### src/rtl/tribus_arb_pkg.sv
// Shared types and default sizing for the tristate bus arbiter.
// States and constants used by tribus_arbiter and rr_pick.
package tribus_arb_pkg;

  typedef enum logic [1:0] {
    IDLE  = 2'd0,
    GRANT = 2'd1,
    TURN  = 2'd2
  } arb_state_e;

  localparam int N_REQ_DEF    = 4;
  localparam int MAX_HOLD_DEF = 8;
  localparam int TURN_CYC_DEF = 1;

endpackage

### src/rtl/rr_pick.sv
// Combinational round-robin picker: first set request at or after ptr.
// Lowest rotational distance from ptr wins.
module rr_pick
  import tribus_arb_pkg::*;
#(
  parameter int N_REQ = N_REQ_DEF
) (
  input  logic [N_REQ-1:0]         req,
  input  logic [$clog2(N_REQ)-1:0] ptr,
  output logic                     valid,
  output logic [$clog2(N_REQ)-1:0] idx
);

  localparam int IW = $clog2(N_REQ);

  always_comb begin
    int j;
    j     = 0;
    valid = 1'b0;
    idx   = '0;
    // Scan farthest-first so the nearest hit overwrites.
    for (int i = N_REQ - 1; i >= 0; i--) begin
      j = int'(ptr) + i;
      if (j >= N_REQ) j = j - N_REQ;
      if (req[IW'(j)]) begin
        valid = 1'b1;
        idx   = IW'(j);
      end
    end
  end

endmodule

### src/rtl/tribus_arbiter.sv
// Round-robin arbiter for tristate bus drivers with hold limit and turnaround.
// Optional bus parking on the last owner: define TRIBUS_ARB_PARK_EN.
module tribus_arbiter
  import tribus_arb_pkg::*;
#(
  parameter int N_REQ    = N_REQ_DEF,
  parameter int MAX_HOLD = MAX_HOLD_DEF,
  parameter int TURN_CYC = TURN_CYC_DEF
) (
  input  logic                     CLK,
  input  logic                     RSTB,
  input  logic [N_REQ-1:0]         REQ,
  output logic [N_REQ-1:0]         ENB,
  output logic                     BUSY,
  output logic [$clog2(N_REQ)-1:0] OWNER
);

  localparam int IW = $clog2(N_REQ);
  localparam int HW = $clog2(MAX_HOLD + 1);

  arb_state_e       state_q, state_d;
  logic [N_REQ-1:0] enb_q, enb_d;
  logic             busy_q, busy_d;
  logic [IW-1:0]    owner_q, owner_d;
  logic [IW-1:0]    ptr_q, ptr_d;
  logic [HW-1:0]    hold_q, hold_d;
  logic [2:0]       turn_q, turn_d;

  logic             win_vld;
  logic [IW-1:0]    win;
  logic [N_REQ-1:0] own_oh, win_oh;
  logic             others, hold_max;

  rr_pick #(.N_REQ(N_REQ)) u_pick (
    .req   (REQ),
    .ptr   (ptr_q),
    .valid (win_vld),
    .idx   (win)
  );

  always_comb begin
    own_oh          = '0;
    own_oh[owner_q] = 1'b1;
    win_oh          = '0;
    win_oh[win]     = 1'b1;
    others          = |(REQ & ~own_oh);
    hold_max        = (hold_q == HW'(MAX_HOLD));
  end

  always_comb begin
    state_d = state_q;
    enb_d   = enb_q;
    busy_d  = busy_q;
    owner_d = owner_q;
    ptr_d   = ptr_q;
    hold_d  = hold_q;
    turn_d  = turn_q;
    unique case (state_q)
      IDLE: begin
        if (win_vld) begin
`ifdef TRIBUS_ARB_PARK_EN
          // Parked owner reclaims the bus without a turnaround.
          if (|enb_q && REQ[owner_q]) begin
            state_d = GRANT;
            busy_d  = 1'b1;
            hold_d  = HW'(1);
          end else if (|enb_q) begin
            state_d = TURN;
            enb_d   = '0;
            turn_d  = 3'(TURN_CYC - 1);
          end else begin
            state_d = GRANT;
            enb_d   = win_oh;
            busy_d  = 1'b1;
            owner_d = win;
            hold_d  = HW'(1);
          end
`else
          state_d = GRANT;
          enb_d   = win_oh;
          busy_d  = 1'b1;
          owner_d = win;
          hold_d  = HW'(1);
`endif
        end
      end
      GRANT: begin
        if (!REQ[owner_q] || (hold_max && others)) begin
          state_d = TURN;
          enb_d   = '0;
          busy_d  = 1'b0;
          ptr_d   = (owner_q == IW'(N_REQ - 1)) ? '0 : owner_q + 1'b1;
          turn_d  = 3'(TURN_CYC - 1);
        end else begin
          hold_d = hold_max ? HW'(1) : hold_q + 1'b1;
        end
      end
      TURN: begin
        if (turn_q != 3'd0) begin
          turn_d = turn_q - 3'd1;
        end else if (win_vld) begin
          state_d = GRANT;
          enb_d   = win_oh;
          busy_d  = 1'b1;
          owner_d = win;
          hold_d  = HW'(1);
        end else begin
          state_d = IDLE;
`ifdef TRIBUS_ARB_PARK_EN
          enb_d   = own_oh;
`endif
        end
      end
      default: begin
        state_d = IDLE;
        enb_d   = '0;
        busy_d  = 1'b0;
      end
    endcase
  end

  always_ff @(posedge CLK) begin
    if (!RSTB) begin
      state_q <= IDLE;
      enb_q   <= '0;
      busy_q  <= 1'b0;
      owner_q <= '0;
      ptr_q   <= '0;
      hold_q  <= '0;
      turn_q  <= '0;
    end else begin
      state_q <= state_d;
      enb_q   <= enb_d;
      busy_q  <= busy_d;
      owner_q <= owner_d;
      ptr_q   <= ptr_d;
      hold_q  <= hold_d;
      turn_q  <= turn_d;
    end
  end

  assign ENB   = enb_q;
  assign BUSY  = busy_q;
  assign OWNER = owner_q;

endmodule

### config.mk
export PLATFORM = ihp-sg13g2
export DESIGN_NAME = tribus_arbiter
export DESIGN_NICKNAME = d
export VERILOG_FILES = /design/src/rtl/tribus_arb_pkg.sv /design/src/rtl/rr_pick.sv /design/src/rtl/tribus_arbiter.sv
export SDC_FILE = /design/constraint.sdc
export NUM_CORES = 1
export LEC_CHECK = 0
export ABC_CLOCK_PERIOD_IN_PS = 1800
export BUFFER_PORTS_ARGS = -buffer_cell sg13g2_buf_4
export CAP_MARGIN = 20
export CORE_AREA = 25 25 94 97
export CTS_BUF_LIST = sg13g2_buf_16
export DETAILED_ROUTE_END_ITERATION = 12
export DIE_AREA = 0 0 119 122
export PLACE_DENSITY = 0.7
export REMOVE_ABC_BUFFERS = 1
export SLEW_MARGIN = 10
export SYNTH_ARGS = -nofsm -noshare
export SYNTH_HDL_FRONTEND = slang
export SYNTH_SLANG_ARGS = --single-unit
### constraint.sdc
create_clock -name CLK -period 1.8 [get_ports CLK]
set_clock_uncertainty 0.05 [all_clocks]
set_input_delay 0.27 -clock CLK [delete_from_list [all_inputs] [get_ports CLK]]
set_output_delay 0.27 -clock CLK [all_outputs]
set_load 0.03 [all_outputs]
; ---- After elaboration in Yosys (flattened, before gate mapping)
; Cells that the tools add are included.
[totals]
register_bits = 18
out_inout_bits = 7
elab_cells = 112
[op_classes]
addsub = 10
n_lt_le_gt_ge = 12
n_eq_ne = 9
muxes = 55
n_bitwise = 2
n_reduce_logical = 17
[op_table]
columns = operator, n
row1 = 2-bit two-way mux, 14
row2 = 4-bit two-way mux, 7
row3 = 4-bit one-hot mux with 3 select lines, 2
row4 = 1-bit two-way mux, 19
row5 = 2-bit by 4-bit < comparator with 1-bit output (second input constant), 4
row6 = 1-bit binary-select mux with 2-bit select, 5
row7 = 3-bit greater-or-equal comparator (second input constant), 3
row8 = 3-bit AND reduction, 3
row9 = 2-bit inequality test (second input constant), 4
row10 = 2-bit by 1-bit subtractor with 2-bit output (second input constant), 4
row11 = 2-bit by 2-bit adder with 3-bit output (second input constant), 2
row12 = 2-bit by 3-bit < comparator with 1-bit output (second input constant), 2
row13 = 3-bit two-way mux, 2
row14 = 2-bit one-hot mux with 3 select lines, 1
row15 = 3-bit one-hot mux with 2 select lines, 1
row16 = 2-bit AND reduction, 3
row17 = 3-bit nonzero test, 2
row18 = 4-bit by 1-bit adder with 4-bit output (second input constant), 1
row19 = 4-bit AND, 1
row20 = 1-bit demux with 2-bit select, 2
row21 = 2-bit == test (second input constant), 2
row22 = 4-bit == test (second input constant), 1
row23 = 2-bit by 1-bit greater-or-equal comparator with 1-bit output (second input constant), 2
row24 = 4-bit NOT, 1
row25 = 14 further kinds, 17

; ---- Logic depth before layout (Yosys ltp)
; Gate-level depths: netlist (run 1).
[logic_depth]
ltp_word = 17
ltp_mapped = 7
depth_no_buf = 5

; ---- Cells and area by module
; A second synthesis (run 1) with hierarchy kept.
[hier_totals]
cells_unflattened = 140
area_unflattened_um2 = 2157.3
[modules_own_cells]
columns = mod, instances, cells_per_inst, area_per_inst_um2
row1 = tribus_arbiter, 1, 128, 2026.6
row2 = rr_pick, 1, 12, 130.6

; ---- Least setup slack after synthesis (run 1)
; Ideal clock, no wire load.
[synth_timing]
path_type = flip-flop to flip-flop
start = reg owner_q[0] (netlist: OWNER[0])
end = reg enb_q[0] (netlist: ENB[0])
setup_time_ns = 0.122
arrival_ns = 1.313
slack_ns = 0.315
path_stages_with_launch = 7
path_buffers = 2
cell_sequence = dfrbpq_1 > buf_8 > mux4_1 > and2_1 > buf_4 > a221oi_1 > mux2_1
[synth_between]
elab_chain_len = 11
word_cells_on_any_way = 15
classes_between = order compare (2) / eq/ne (1) / mux (4) / bitwise (2) / reduce/logical (6)
[synth_rtl]
columns = item, line_no
row1 = "start, declared", tribus_arbiter.sv:24  ; logic [IW-1:0] owner_q, owner_d;
row2 = "start signal, assigned", tribus_arbiter.sv:135  ; owner_q <= owner_d;
row3 = 2-bit by 3-bit < comparator with 1-bit output (not written as such) / 2-bit by 1-bit greater-or-equal comparator with 1-bit output (equally long branches), tribus_arbiter.sv:43  ; own_oh[owner_q] = 1'b1;
row4 = 1-bit logical AND (not written as such), tribus_arbiter.sv:43
row5 = 1-bit two-way mux (not written as such), tribus_arbiter.sv:43
row6 = 1-bit demux with 2-bit select, tribus_arbiter.sv:43
row7 = 4-bit NOT, tribus_arbiter.sv:46  ; others = |(REQ & ~own_oh);
row8 = 4-bit AND, tribus_arbiter.sv:46
row9 = 4-bit OR reduction, tribus_arbiter.sv:46
row10 = 1-bit logical AND, tribus_arbiter.sv:88  ; if (!REQ[owner_q] || (hold_max && others)) begin
row11 = 1-bit logical OR *, tribus_arbiter.sv:88
row12 = 2-bit inequality test (no line) *, -
row13 = 2-bit AND reduction (no line) *, -
row14 = "end signal, assigned", tribus_arbiter.sv:133  ; enb_q <= enb_d;
row15 = "end, declared", tribus_arbiter.sv:22  ; logic [N_REQ-1:0] enb_q, enb_d;
; Mark *: on every way between the ends. The rest lies on a longest branch, timed or not. The select of a mux whose other input is x is not followed.
; A chain may end at the register's enable or synchronous reset.

; ---- Worst setup path after layout (run 1)
[layout_timing]
start = reg owner_q[1] (netlist: OWNER[1])
end = reg hold_q[0]
[layout_between]
elab_chain_len = 11
word_cells_on_any_way = 15
classes_between = order compare (2) / eq/ne (1) / mux (4) / bitwise (2) / reduce/logical (6)
[layout_rtl]
columns = item, line_no
row1 = 2-bit by 3-bit < comparator with 1-bit output (not written as such) / 2-bit by 1-bit greater-or-equal comparator with 1-bit output (equally long branches), tribus_arbiter.sv:43
row2 = 1-bit logical AND (not written as such), tribus_arbiter.sv:43
row3 = 1-bit two-way mux (not written as such), tribus_arbiter.sv:43
row4 = 1-bit demux with 2-bit select, tribus_arbiter.sv:43
row5 = 4-bit NOT, tribus_arbiter.sv:46
row6 = 4-bit AND, tribus_arbiter.sv:46
row7 = 4-bit OR reduction, tribus_arbiter.sv:46
row8 = 1-bit logical AND, tribus_arbiter.sv:88
row9 = 1-bit logical OR *, tribus_arbiter.sv:88
row10 = 2-bit inequality test (no line) *, -
row11 = 3-bit AND reduction (no line) *, -
row12 = "end signal, assigned", tribus_arbiter.sv:137  ; hold_q <= hold_d;
row13 = "end, declared", tribus_arbiter.sv:26  ; logic [HW-1:0] hold_q, hold_d;
; Marked as above.

==> flow_summary.ini, run 1 <==
[drt]
viasPerCell = 6.31
remaining_drc_errors = 0
postRouteAntennaNets = 0
drtPass1Iterations = 4
routed_wl_mm = 3.84
via_count = 1091
drtIter0Drc = 112
wl_per_cell_um = 22.2

[global_routing]
grt_max_degree = 9
grt_pass1_vias = 1041
antenna_found_initial = 0
grt_overflow_total = 0
grt_pass1_wl_mm = 6.18
grt.total_usage_pct = 3.88

[timing]
tightest_slew_ns = 0.368
fin_crit_sh_pct = 82.4
period_needed_ns = 1.48
setup_tns_ns = 0
setup_viol = 0
timing.hold.ws_ns = 0.219
drv_fanout = 0
relSlewSlack_pct = 85.3
rsz0062_at_grt = false
hold_viol = 0
max_freq_mhz = 674
maxSlewViolCount = 0

[power_and_ir_drop]
peakVddDrop_mv = 5.64
power.density_nw_per_um2 = 483
p_leak_uw = 0.140
total_power_uw = 1280

[critical_path]
critical_path_class = reg2reg
worst_setup_path_start_kind = register
r2r_setup_slack_ns = 0.32
startpoint = OWNER[1]$_SDFFE_PN0P_
worstReg2RegEnd = hold_q[0]$_SDFFE_PN0P_
crit_fanout = 8
path_buf_inv = 1
crit_family = simple AND/OR/NAND/NOR gates
slowest_delay_ns = 0.25
worstPathRequired_ns = 1.74
crit_chain = mux2_1, nor4_1, or4_1, buf_1, a221oi_1, nor3_1
slowest_stage = dfrbpq_1
rr_startpoint = OWNER[1]$_SDFFE_PN0P_
cp-end-kind = register
r2r_cells = 6
cp_data_arrival_time_ns = 1.42

[die]
ioPinCount = 13
initial_core_util_pct = 46.5
dieHeight_um = 122
rows = 18
dieArea_sq_um = 14500
core_sq_um = 4640
tapCellCount = 0
die_x_um = 119

[cts]
cts_buffers = 5
clock-sinks = 18
clk_latency_ns = 0.13
postCtsResizedCells = 0
htree_levels = 2
path_clk_slew_ns = 0.02
cts_tree = built
clk_path_buf_depth = 2
root_buffer = buf_16
post-cts-setup-buffer-count = 0
hold_buffers = 0

[yosys]
yosys_warnings = 1
postSynthAreaPerCell_sq_um = 15.6
syn_area_sq_um = 2160
seq_area_frac_synth_pct = 40.9
yosysUniqueCellTypes = 33
ys_ff_latch = 18
syn_inst = 138

[finish]
syn_to_final_growth_pct = 23.3
final_area_sq_um = 2660
fill_cells = 252
drive_gt1_share_pct = 12.1
fin_util_pct = 57.4
fin_nets = 179
antennaDiodeCount = 0

[status]
status = completed

[place]
hpwl_mm = 2.89
gp_congestion = 0.477
port_buffers = 12
postPlaceCellArea_sq_um = 2420

[min_path]
min_to = turn_q[2]$_SDFFE_PN0P_
hold_class = reg2reg
min-delay-start = turn_q[2]$_SDFFE_PN0P_
whs_path_depth = 2

[flow_run]
cap_violations = 0
==> registers in the layout, summed over array words and instances (netlist names) <==
signal,flops
OWNER,2
ENB,4
turn_q,3
hold_q,4
state_q,2
ptr_q,2
BUSY,1
==> cell type report <==
class | count | area (sq um) | area share (%)
clock buffer | 5 | 227 | 8.53
clock inverter | 2 | 10.9 | 0.409
inverter | 11 | 61.7 | 2.32
multi-input combinational | 102 | 1140 | 42.8
sequential | 18 | 882 | 33.2
tie | 18 | 131 | 4.91
timing repair buffer | 17 | 210 | 7.91
==> cell usage after synthesis <==
cell type   n  area, sq um
dfrbpq_1   18          882
mux2_2      1         20.0
nor4_1      8         87.1
buf_1       3         21.8
nor2b_1     6         54.4
tiehi       1         7.26
nand4_1     6         65.3
buf_2       1         9.07
and4_1      3         43.5
nand2b_1    3         27.2
nand3b_1    2         25.4
buf_8       1         23.6
inv_2       1         7.26
o21ai_1     3         27.2
and2_1      8         72.6
or2_1       2         18.1
nand3_1     4         36.3
nor3_1      4         36.3
and3_1      4         50.8
a221oi_1    8          116
mux4_1      1         38.1
mux2_1      6          109
nand2b_2    1         14.5
or3_1       3         38.1
a21o_1      1         12.7
nor2b_2     1         12.7
buf_4       1         14.5
inv_1      10         54.4
or4_1       2         29.0
a21oi_1     8         72.6
xor2_1      1         14.5
nor2_1      5         36.3
nand2_1    11         79.8
==> worst reg2reg max path: cells and delay by family, from the launching register on <==
| kind | cells | stage delay, ns |
|---|---|---|
| compound gates | 1 | 0.12 |
| flops | 1 | 0.25 |
| buf+inv | 1 | 0.18 |
| mux | 1 | 0.20 |
| simple gates | 3 | 0.54 |
==> logic make-up after synthesis <==
| logic type | synth area share, % |
|---|---|
| xor+xnor | 0.673 |
| flops | 40.9 |
| simple gates | 33.7 |
| other cells | 0.336 |
| compound gates | 10.6 |
| buf+inv | 6.06 |
| mux | 7.74 |
==> metrics by stage <==
stage	setup slack, ns	instances
floorplan	0.295	149
global placement	0.306	166
detailed placement	0.252	166
CTS	0.299	173
global route	0.198	173
finish	0.316	173
==> placed cells by master, fill, tap and decap left out, types with 3 or more instances in the layout <==
cell type / count
dfrbpq_1: 18
tiehi: 18
inv_1: 12
buf_4: 12
nand2_1: 11
nor4_1: 8
a21oi_1: 8
and2_1: 8
a221oi_1: 8
mux2_1: 6
nand4_1: 6
nor2b_1: 6
nor2_1: 5
buf_16: 5
buf_1: 5
nand3_1: 4
nor3_1: 4
and3_1: 4
or3_1: 3
and4_1: 3
o21ai_1: 3
nand2b_1: 3
==> routing by layer <==
metal   up-vias  wire [um]  GRT usage, %
Metal5        -          0             0
Metal1      572          -             -
Metal3       35       1520          5.20
Metal2      484       2210          11.2
Metal4        0        105             0
==> where the power goes <==
part	internal (uW)	switching (uW)	total (uW)
registers	575	17.8	592
clock network	407	139	546
logic	68.2	78.9	147
==> worst max-delay path by stage <==
stage               cells past startpoint                endpoint  slack, ns
floorplan                               5     ENB[0]$_SDFFE_PN0P_       0.29
global placement                        6     ENB[0]$_SDFFE_PN0P_       0.31
detailed placement                      6     ENB[0]$_SDFFE_PN0P_       0.25
CTS                                     4     ENB[0]$_SDFFE_PN0P_       0.30
global route                            4     ENB[3]$_SDFFE_PN0P_       0.20
finish                                  6  hold_q[0]$_SDFFE_PN0P_       0.32
Power figures use the tool's default switching activity.
==> run 2, diff against run 1 <==
--- a/config.mk
+++ b/config.mk
@@ -5,14 +5,14 @@
 export SDC_FILE = /design/constraint.sdc
 export NUM_CORES = 1
 export LEC_CHECK = 0
-export ABC_CLOCK_PERIOD_IN_PS = 1800
+export ABC_CLOCK_PERIOD_IN_PS = 1300
 export BUFFER_PORTS_ARGS = -buffer_cell sg13g2_buf_4
 export CAP_MARGIN = 20
 export CORE_AREA = 25 25 94 97
 export CTS_BUF_LIST = sg13g2_buf_16
 export DETAILED_ROUTE_END_ITERATION = 12
 export DIE_AREA = 0 0 119 122
-export PLACE_DENSITY = 0.7
+export PLACE_DENSITY = 0.73
 export REMOVE_ABC_BUFFERS = 1
 export SLEW_MARGIN = 10
 export SYNTH_ARGS = -nofsm -noshare
==> constraint.sdc (replaced) <==
create_clock -name CLK -period 1.3 [get_ports CLK]
set_clock_uncertainty 0.05 [all_clocks]
set_input_delay 0.195 -clock CLK [delete_from_list [all_inputs] [get_ports CLK]]
set_output_delay 0.195 -clock CLK [all_outputs]
set_load 0.03 [all_outputs]
==> flow_summary.ini, run 2 (synthesized netlist as in run 1, its figures left out) <==
[power_and_ir_drop]
peakVddDrop_mv = 3.19
power.density_nw_per_um2 = 619
p_leak_uw = 0.124
total_power_uw = 1810

[die]
initial_core_util_pct = 46.5
dieHeight_um = 122
dieArea_sq_um = 14500
rows = 18
tapCellCount = 0
core_sq_um = 4640
die_x_um = 119
ioPinCount = 13

[global_routing]
grt_overflow_total = 0
grt_pass1_wl_mm = 7.10
grt_max_degree = 9
grt_pass1_vias = 1231
grt.total_usage_pct = 4.42
antenna_found_initial = 0

[timing]
tightest_slew_ns = 0.239
setup_viol = 0
relSlewSlack_pct = 90.5
hold_viol = 0
timing.hold.ws_ns = 0.233
maxSlewViolCount = 0
max_freq_mhz = 783
period_needed_ns = 1.28
fin_crit_sh_pct = 98.2
drv_fanout = 0

[finish]
syn_to_final_growth_pct = 35.5
layout_common_cells = buf_1, tiehi, dfrbpq_1, inv_1, buf_4
fill_cells = 244
antennaDiodeCount = 0
fin_nets = 207
drive_gt1_share_pct = 14.9
final_area_sq_um = 2920
layout_commonest_cell = buf_1

[cts]
htree_levels = 2
cts_tree = built
path_clk_slew_ns = 0.02
clock-sinks = 18
root_buffer = buf_16
cts_buffers = 5
clk_latency_ns = 0.13
clk_path_buf_depth = 2

[place]
postPlaceCellArea_sq_um = 2610
hpwl_mm = 3.24
port_buffers = 12
gp_congestion = 0.480

[critical_path]
worstPathRequired_ns = 1.26
cp_data_arrival_time_ns = 1.24
critical_path_class = reg2reg
worst_setup_path_start_kind = register
cp-end-kind = register
crit_fanout = 5

[flow_run]
cap_violations = 0

[min_path]
hold_class = reg2reg

[drt]
routed_wl_mm = 4.24
postRouteAntennaNets = 0
wl_per_cell_um = 21.1
remaining_drc_errors = 0
via_count = 1226
viasPerCell = 6.10
drtIter0Drc = 93
drtPass1Iterations = 4

[status]
status = completed
[run 2: where the power goes]
part	total, uW	internal [uW]	switching (uW)
Clock	755	563	192
Combinational	239	112	127
Sequential	814	796	17.5
[run 2: timing repair]
action                                  CTS  global route
hold endpoints to repair                  0             0
setup buffers                             0             5
endpoints found under the setup margin    0            16
hold buffers                              0             0
resized for setup                         0             6
[run 2: final timing paths]
path | startpoint | to | slack, ns | depth (start not counted)
setup / recovery | OWNER[1]$_SDFFE_PN0P_ | ptr_q[0]$_SDFFE_PN0P_ | 0.02 | 8
hold / removal | turn_q[2]$_SDFFE_PN0P_ | turn_q[2]$_SDFFE_PN0P_ | 0.23 | 2
setup reg to reg | OWNER[1]$_SDFFE_PN0P_ | ptr_q[0]$_SDFFE_PN0P_ | 0.02 | 8
hold reg to reg | turn_q[2]$_SDFFE_PN0P_ | turn_q[2]$_SDFFE_PN0P_ | 0.23 | 2
[run 2: stage by stage]
| stage | std cells | util [%] | setup slack (ns) | setup TNS (ns) |
|---|---|---|---|---|
| floorplan | 149 | - | -0.205 | -0.847 |
| global placement | 189 | 56.3 | 0.0367 | 0 |
| detailed placement | 189 | 56.3 | 0.00715 | 0 |
| CTS | 196 | 61.4 | 0.00892 | 0 |
| global route | 201 | 63.0 | -0.0495 | -0.285 |
| finish | 201 | 63.0 | 0.0228 | 0 |
[run 2: final cells by class]
class                      count  area, sq um  area share, %
multi-input combinational    102         1170           40.2
sequential                    18          884           30.2
timing repair buffer          45          435           14.9
clock buffer                   5          227           7.76
tie                           18          131           4.47
inverter                      11         61.7           2.11
clock inverter                 2         10.9          0.372
[run 2: per-layer routing]
layer / track usage (%) / vias up / part of all wire, % / wire length [um]
Metal3: 6.46 / 45 / 41 / 1730
Metal2: 12.0 / 555 / 54 / 2300
Metal1: - / 624 / - / -
Metal5: 0 / - / 0.50 / 21
Metal4: 0 / 2 / 4.4 / 188
[run 2: critical path, cell delays in order (launching register included)]
cell and delay [ns]:
dfrbpq_1 0.20, buf_2 0.11, inv_1 0.06, nor4_2 0.18
buf_1 0.12, or4_1 0.13, buf_1 0.12, a21o_1 0.12
a21oi_1 0.06
==> run 3, diff against run 2 <==
--- a/config.mk
+++ b/config.mk
@@ -14,6 +14,7 @@
 export DIE_AREA = 0 0 119 122
 export PLACE_DENSITY = 0.73
 export REMOVE_ABC_BUFFERS = 1
+export SETUP_SLACK_MARGIN = 0.5
 export SLEW_MARGIN = 10
 export SYNTH_ARGS = -nofsm -noshare
 export SYNTH_HDL_FRONTEND = slang
==> flow_summary.ini, run 3 (synthesized netlist as in run 1, its figures left out) <==
[die]
dieHeight_um = 122
die_x_um = 119
dieArea_sq_um = 14500
core_sq_um = 4640
ioPinCount = 13
rows = 18
tapCellCount = 0
initial_core_util_pct = 46.5

[critical_path]
crit_fanout = 7
worstPathRequired_ns = 1.26
critical_path_class = reg2reg
cp_data_arrival_time_ns = 1.21
worst_setup_path_start_kind = register
cp-end-kind = register

[cts]
hold_buffers = 0
clk_path_buf_depth = 2
cts_tree = built
cts_buffers = 5
clk_latency_ns = 0.13
htree_levels = 2
clock-sinks = 18
root_buffer = buf_16
path_clk_slew_ns = 0.02

[power_and_ir_drop]
power.density_nw_per_um2 = 594
peakVddDrop_mv = 6.70
p_leak_uw = 0.120
total_power_uw = 1840

[drt]
drtIter0Drc = 110
routed_wl_mm = 4.45
wl_metal2_mm = 2.49
wl_metal3_mm = 1.76
via_count = 1248
drtPass1Iterations = 4
postRouteAntennaNets = 0
highest_layer = Metal4
wl_per_cell_um = 21.0
metal4WireLength_um = 206
viasPerCell = 5.89
remaining_drc_errors = 0

[finish]
antennaDiodeCount = 0
drive_gt1_share_pct = 24.1
fin_nets = 218
fin_cells = 212
multi_input_area_sq_um = 1210
layout_commonest_cell = buf_1
layout_common_cells = buf_1, tiehi, inv_1, buf_4, dfrbpq_1
syn_to_final_growth_pct = 43.9
fill_cells = 218
seqCellArea_sq_um = 894

[timing]
hold_viol = 0
drv_fanout = 0
tightest_slew_ns = 0.237
relSlewSlack_pct = 90.5
rsz0062_at_grt = true
max_freq_mhz = 805
fin_crit_sh_pct = 95.5
maxSlewViolCount = 0
setup_viol = 0
period_needed_ns = 1.24

[global_routing]
grt.total_usage_pct = 4.66
grt_pass1_vias = 1274
grt_pass1_wl_mm = 7.45
antenna_found_initial = 0
grt_max_degree = 9
grt_overflow_total = 0

[min_path]
hold_class = reg2reg

[place]
hpwl_mm = 3.24
place_inst = 189
gp_congestion = 0.480
port_buffers = 12

[flow_run]
cap_violations = 0

[status]
status = completed
==> run 3: through the flow <==
stage	TNS, ns	utilization (%)	setup WS [ns]	hold WS (ns)	area (sq um)
after floorplan	-0.847	-	-0.205	0.200	2210
after global placement	0	56.3	0.0367	0.218	2610
after detailed placement	0	56.3	0.00715	0.236	2610
after CTS	0	64.8	0.0684	0.241	3010
after global routing	-0.0128	66.9	-0.0128	0.257	3100
final	0	66.9	0.0581	0.238	3100
==> run 3: cell type report <==
class	instances	area share [%]
multi-input combinational	102	38.9
clock inverter	2	0.351
clock buffer	5	7.31
sequential	18	28.8
inverter	11	1.99
timing repair buffer	56	18.5
tie	18	4.21
==> run 3: worst max-delay path: stages, from the launching register on <==
cell	delay (ns)
dfrbpq_2	0.23
mux4_1	0.27
and2_1	0.10
a221oi_1	0.16
buf_2	0.14
mux2_1	0.16
==> run 3: layer usage <==
| layer | vias to the layer above | track usage [%] |
|---|---|---|
| Metal1 | 650 | - |
| Metal2 | 559 | 13.1 |
| Metal3 | 39 | 6.46 |
| Metal4 | 0 | 0 |
| Metal5 | - | 0 |
==> run 3: what timing repair did <==
| item | CTS | global route |
|---|---|---|
| setup buffers | 9 | 7 |
| resized for setup | 18 | 13 |
| pin swaps | 12 | 7 |
| endpoints found under the setup margin | 20 | 20 |
==> run 3: where the power goes <==
part,internal [uW],switching (uW),total (uW)
Sequential,798,17.8,816
Combinational,134,136,270
Clock,563,195,759
==> run 3: final timing paths <==
kind / cells after the start / slack (ns) / start / to
hold reg to reg: 2 / 0.24 / turn_q[2]$_SDFFE_PN0P_ / turn_q[2]$_SDFFE_PN0P_
hold / removal: 2 / 0.24 / turn_q[2]$_SDFFE_PN0P_ / turn_q[2]$_SDFFE_PN0P_
setup / recovery: 5 / 0.06 / OWNER[0]$_SDFFE_PN0P_ / ENB[0]$_SDFFE_PN0P_
setup reg to reg: 5 / 0.06 / OWNER[0]$_SDFFE_PN0P_ / ENB[0]$_SDFFE_PN0P_
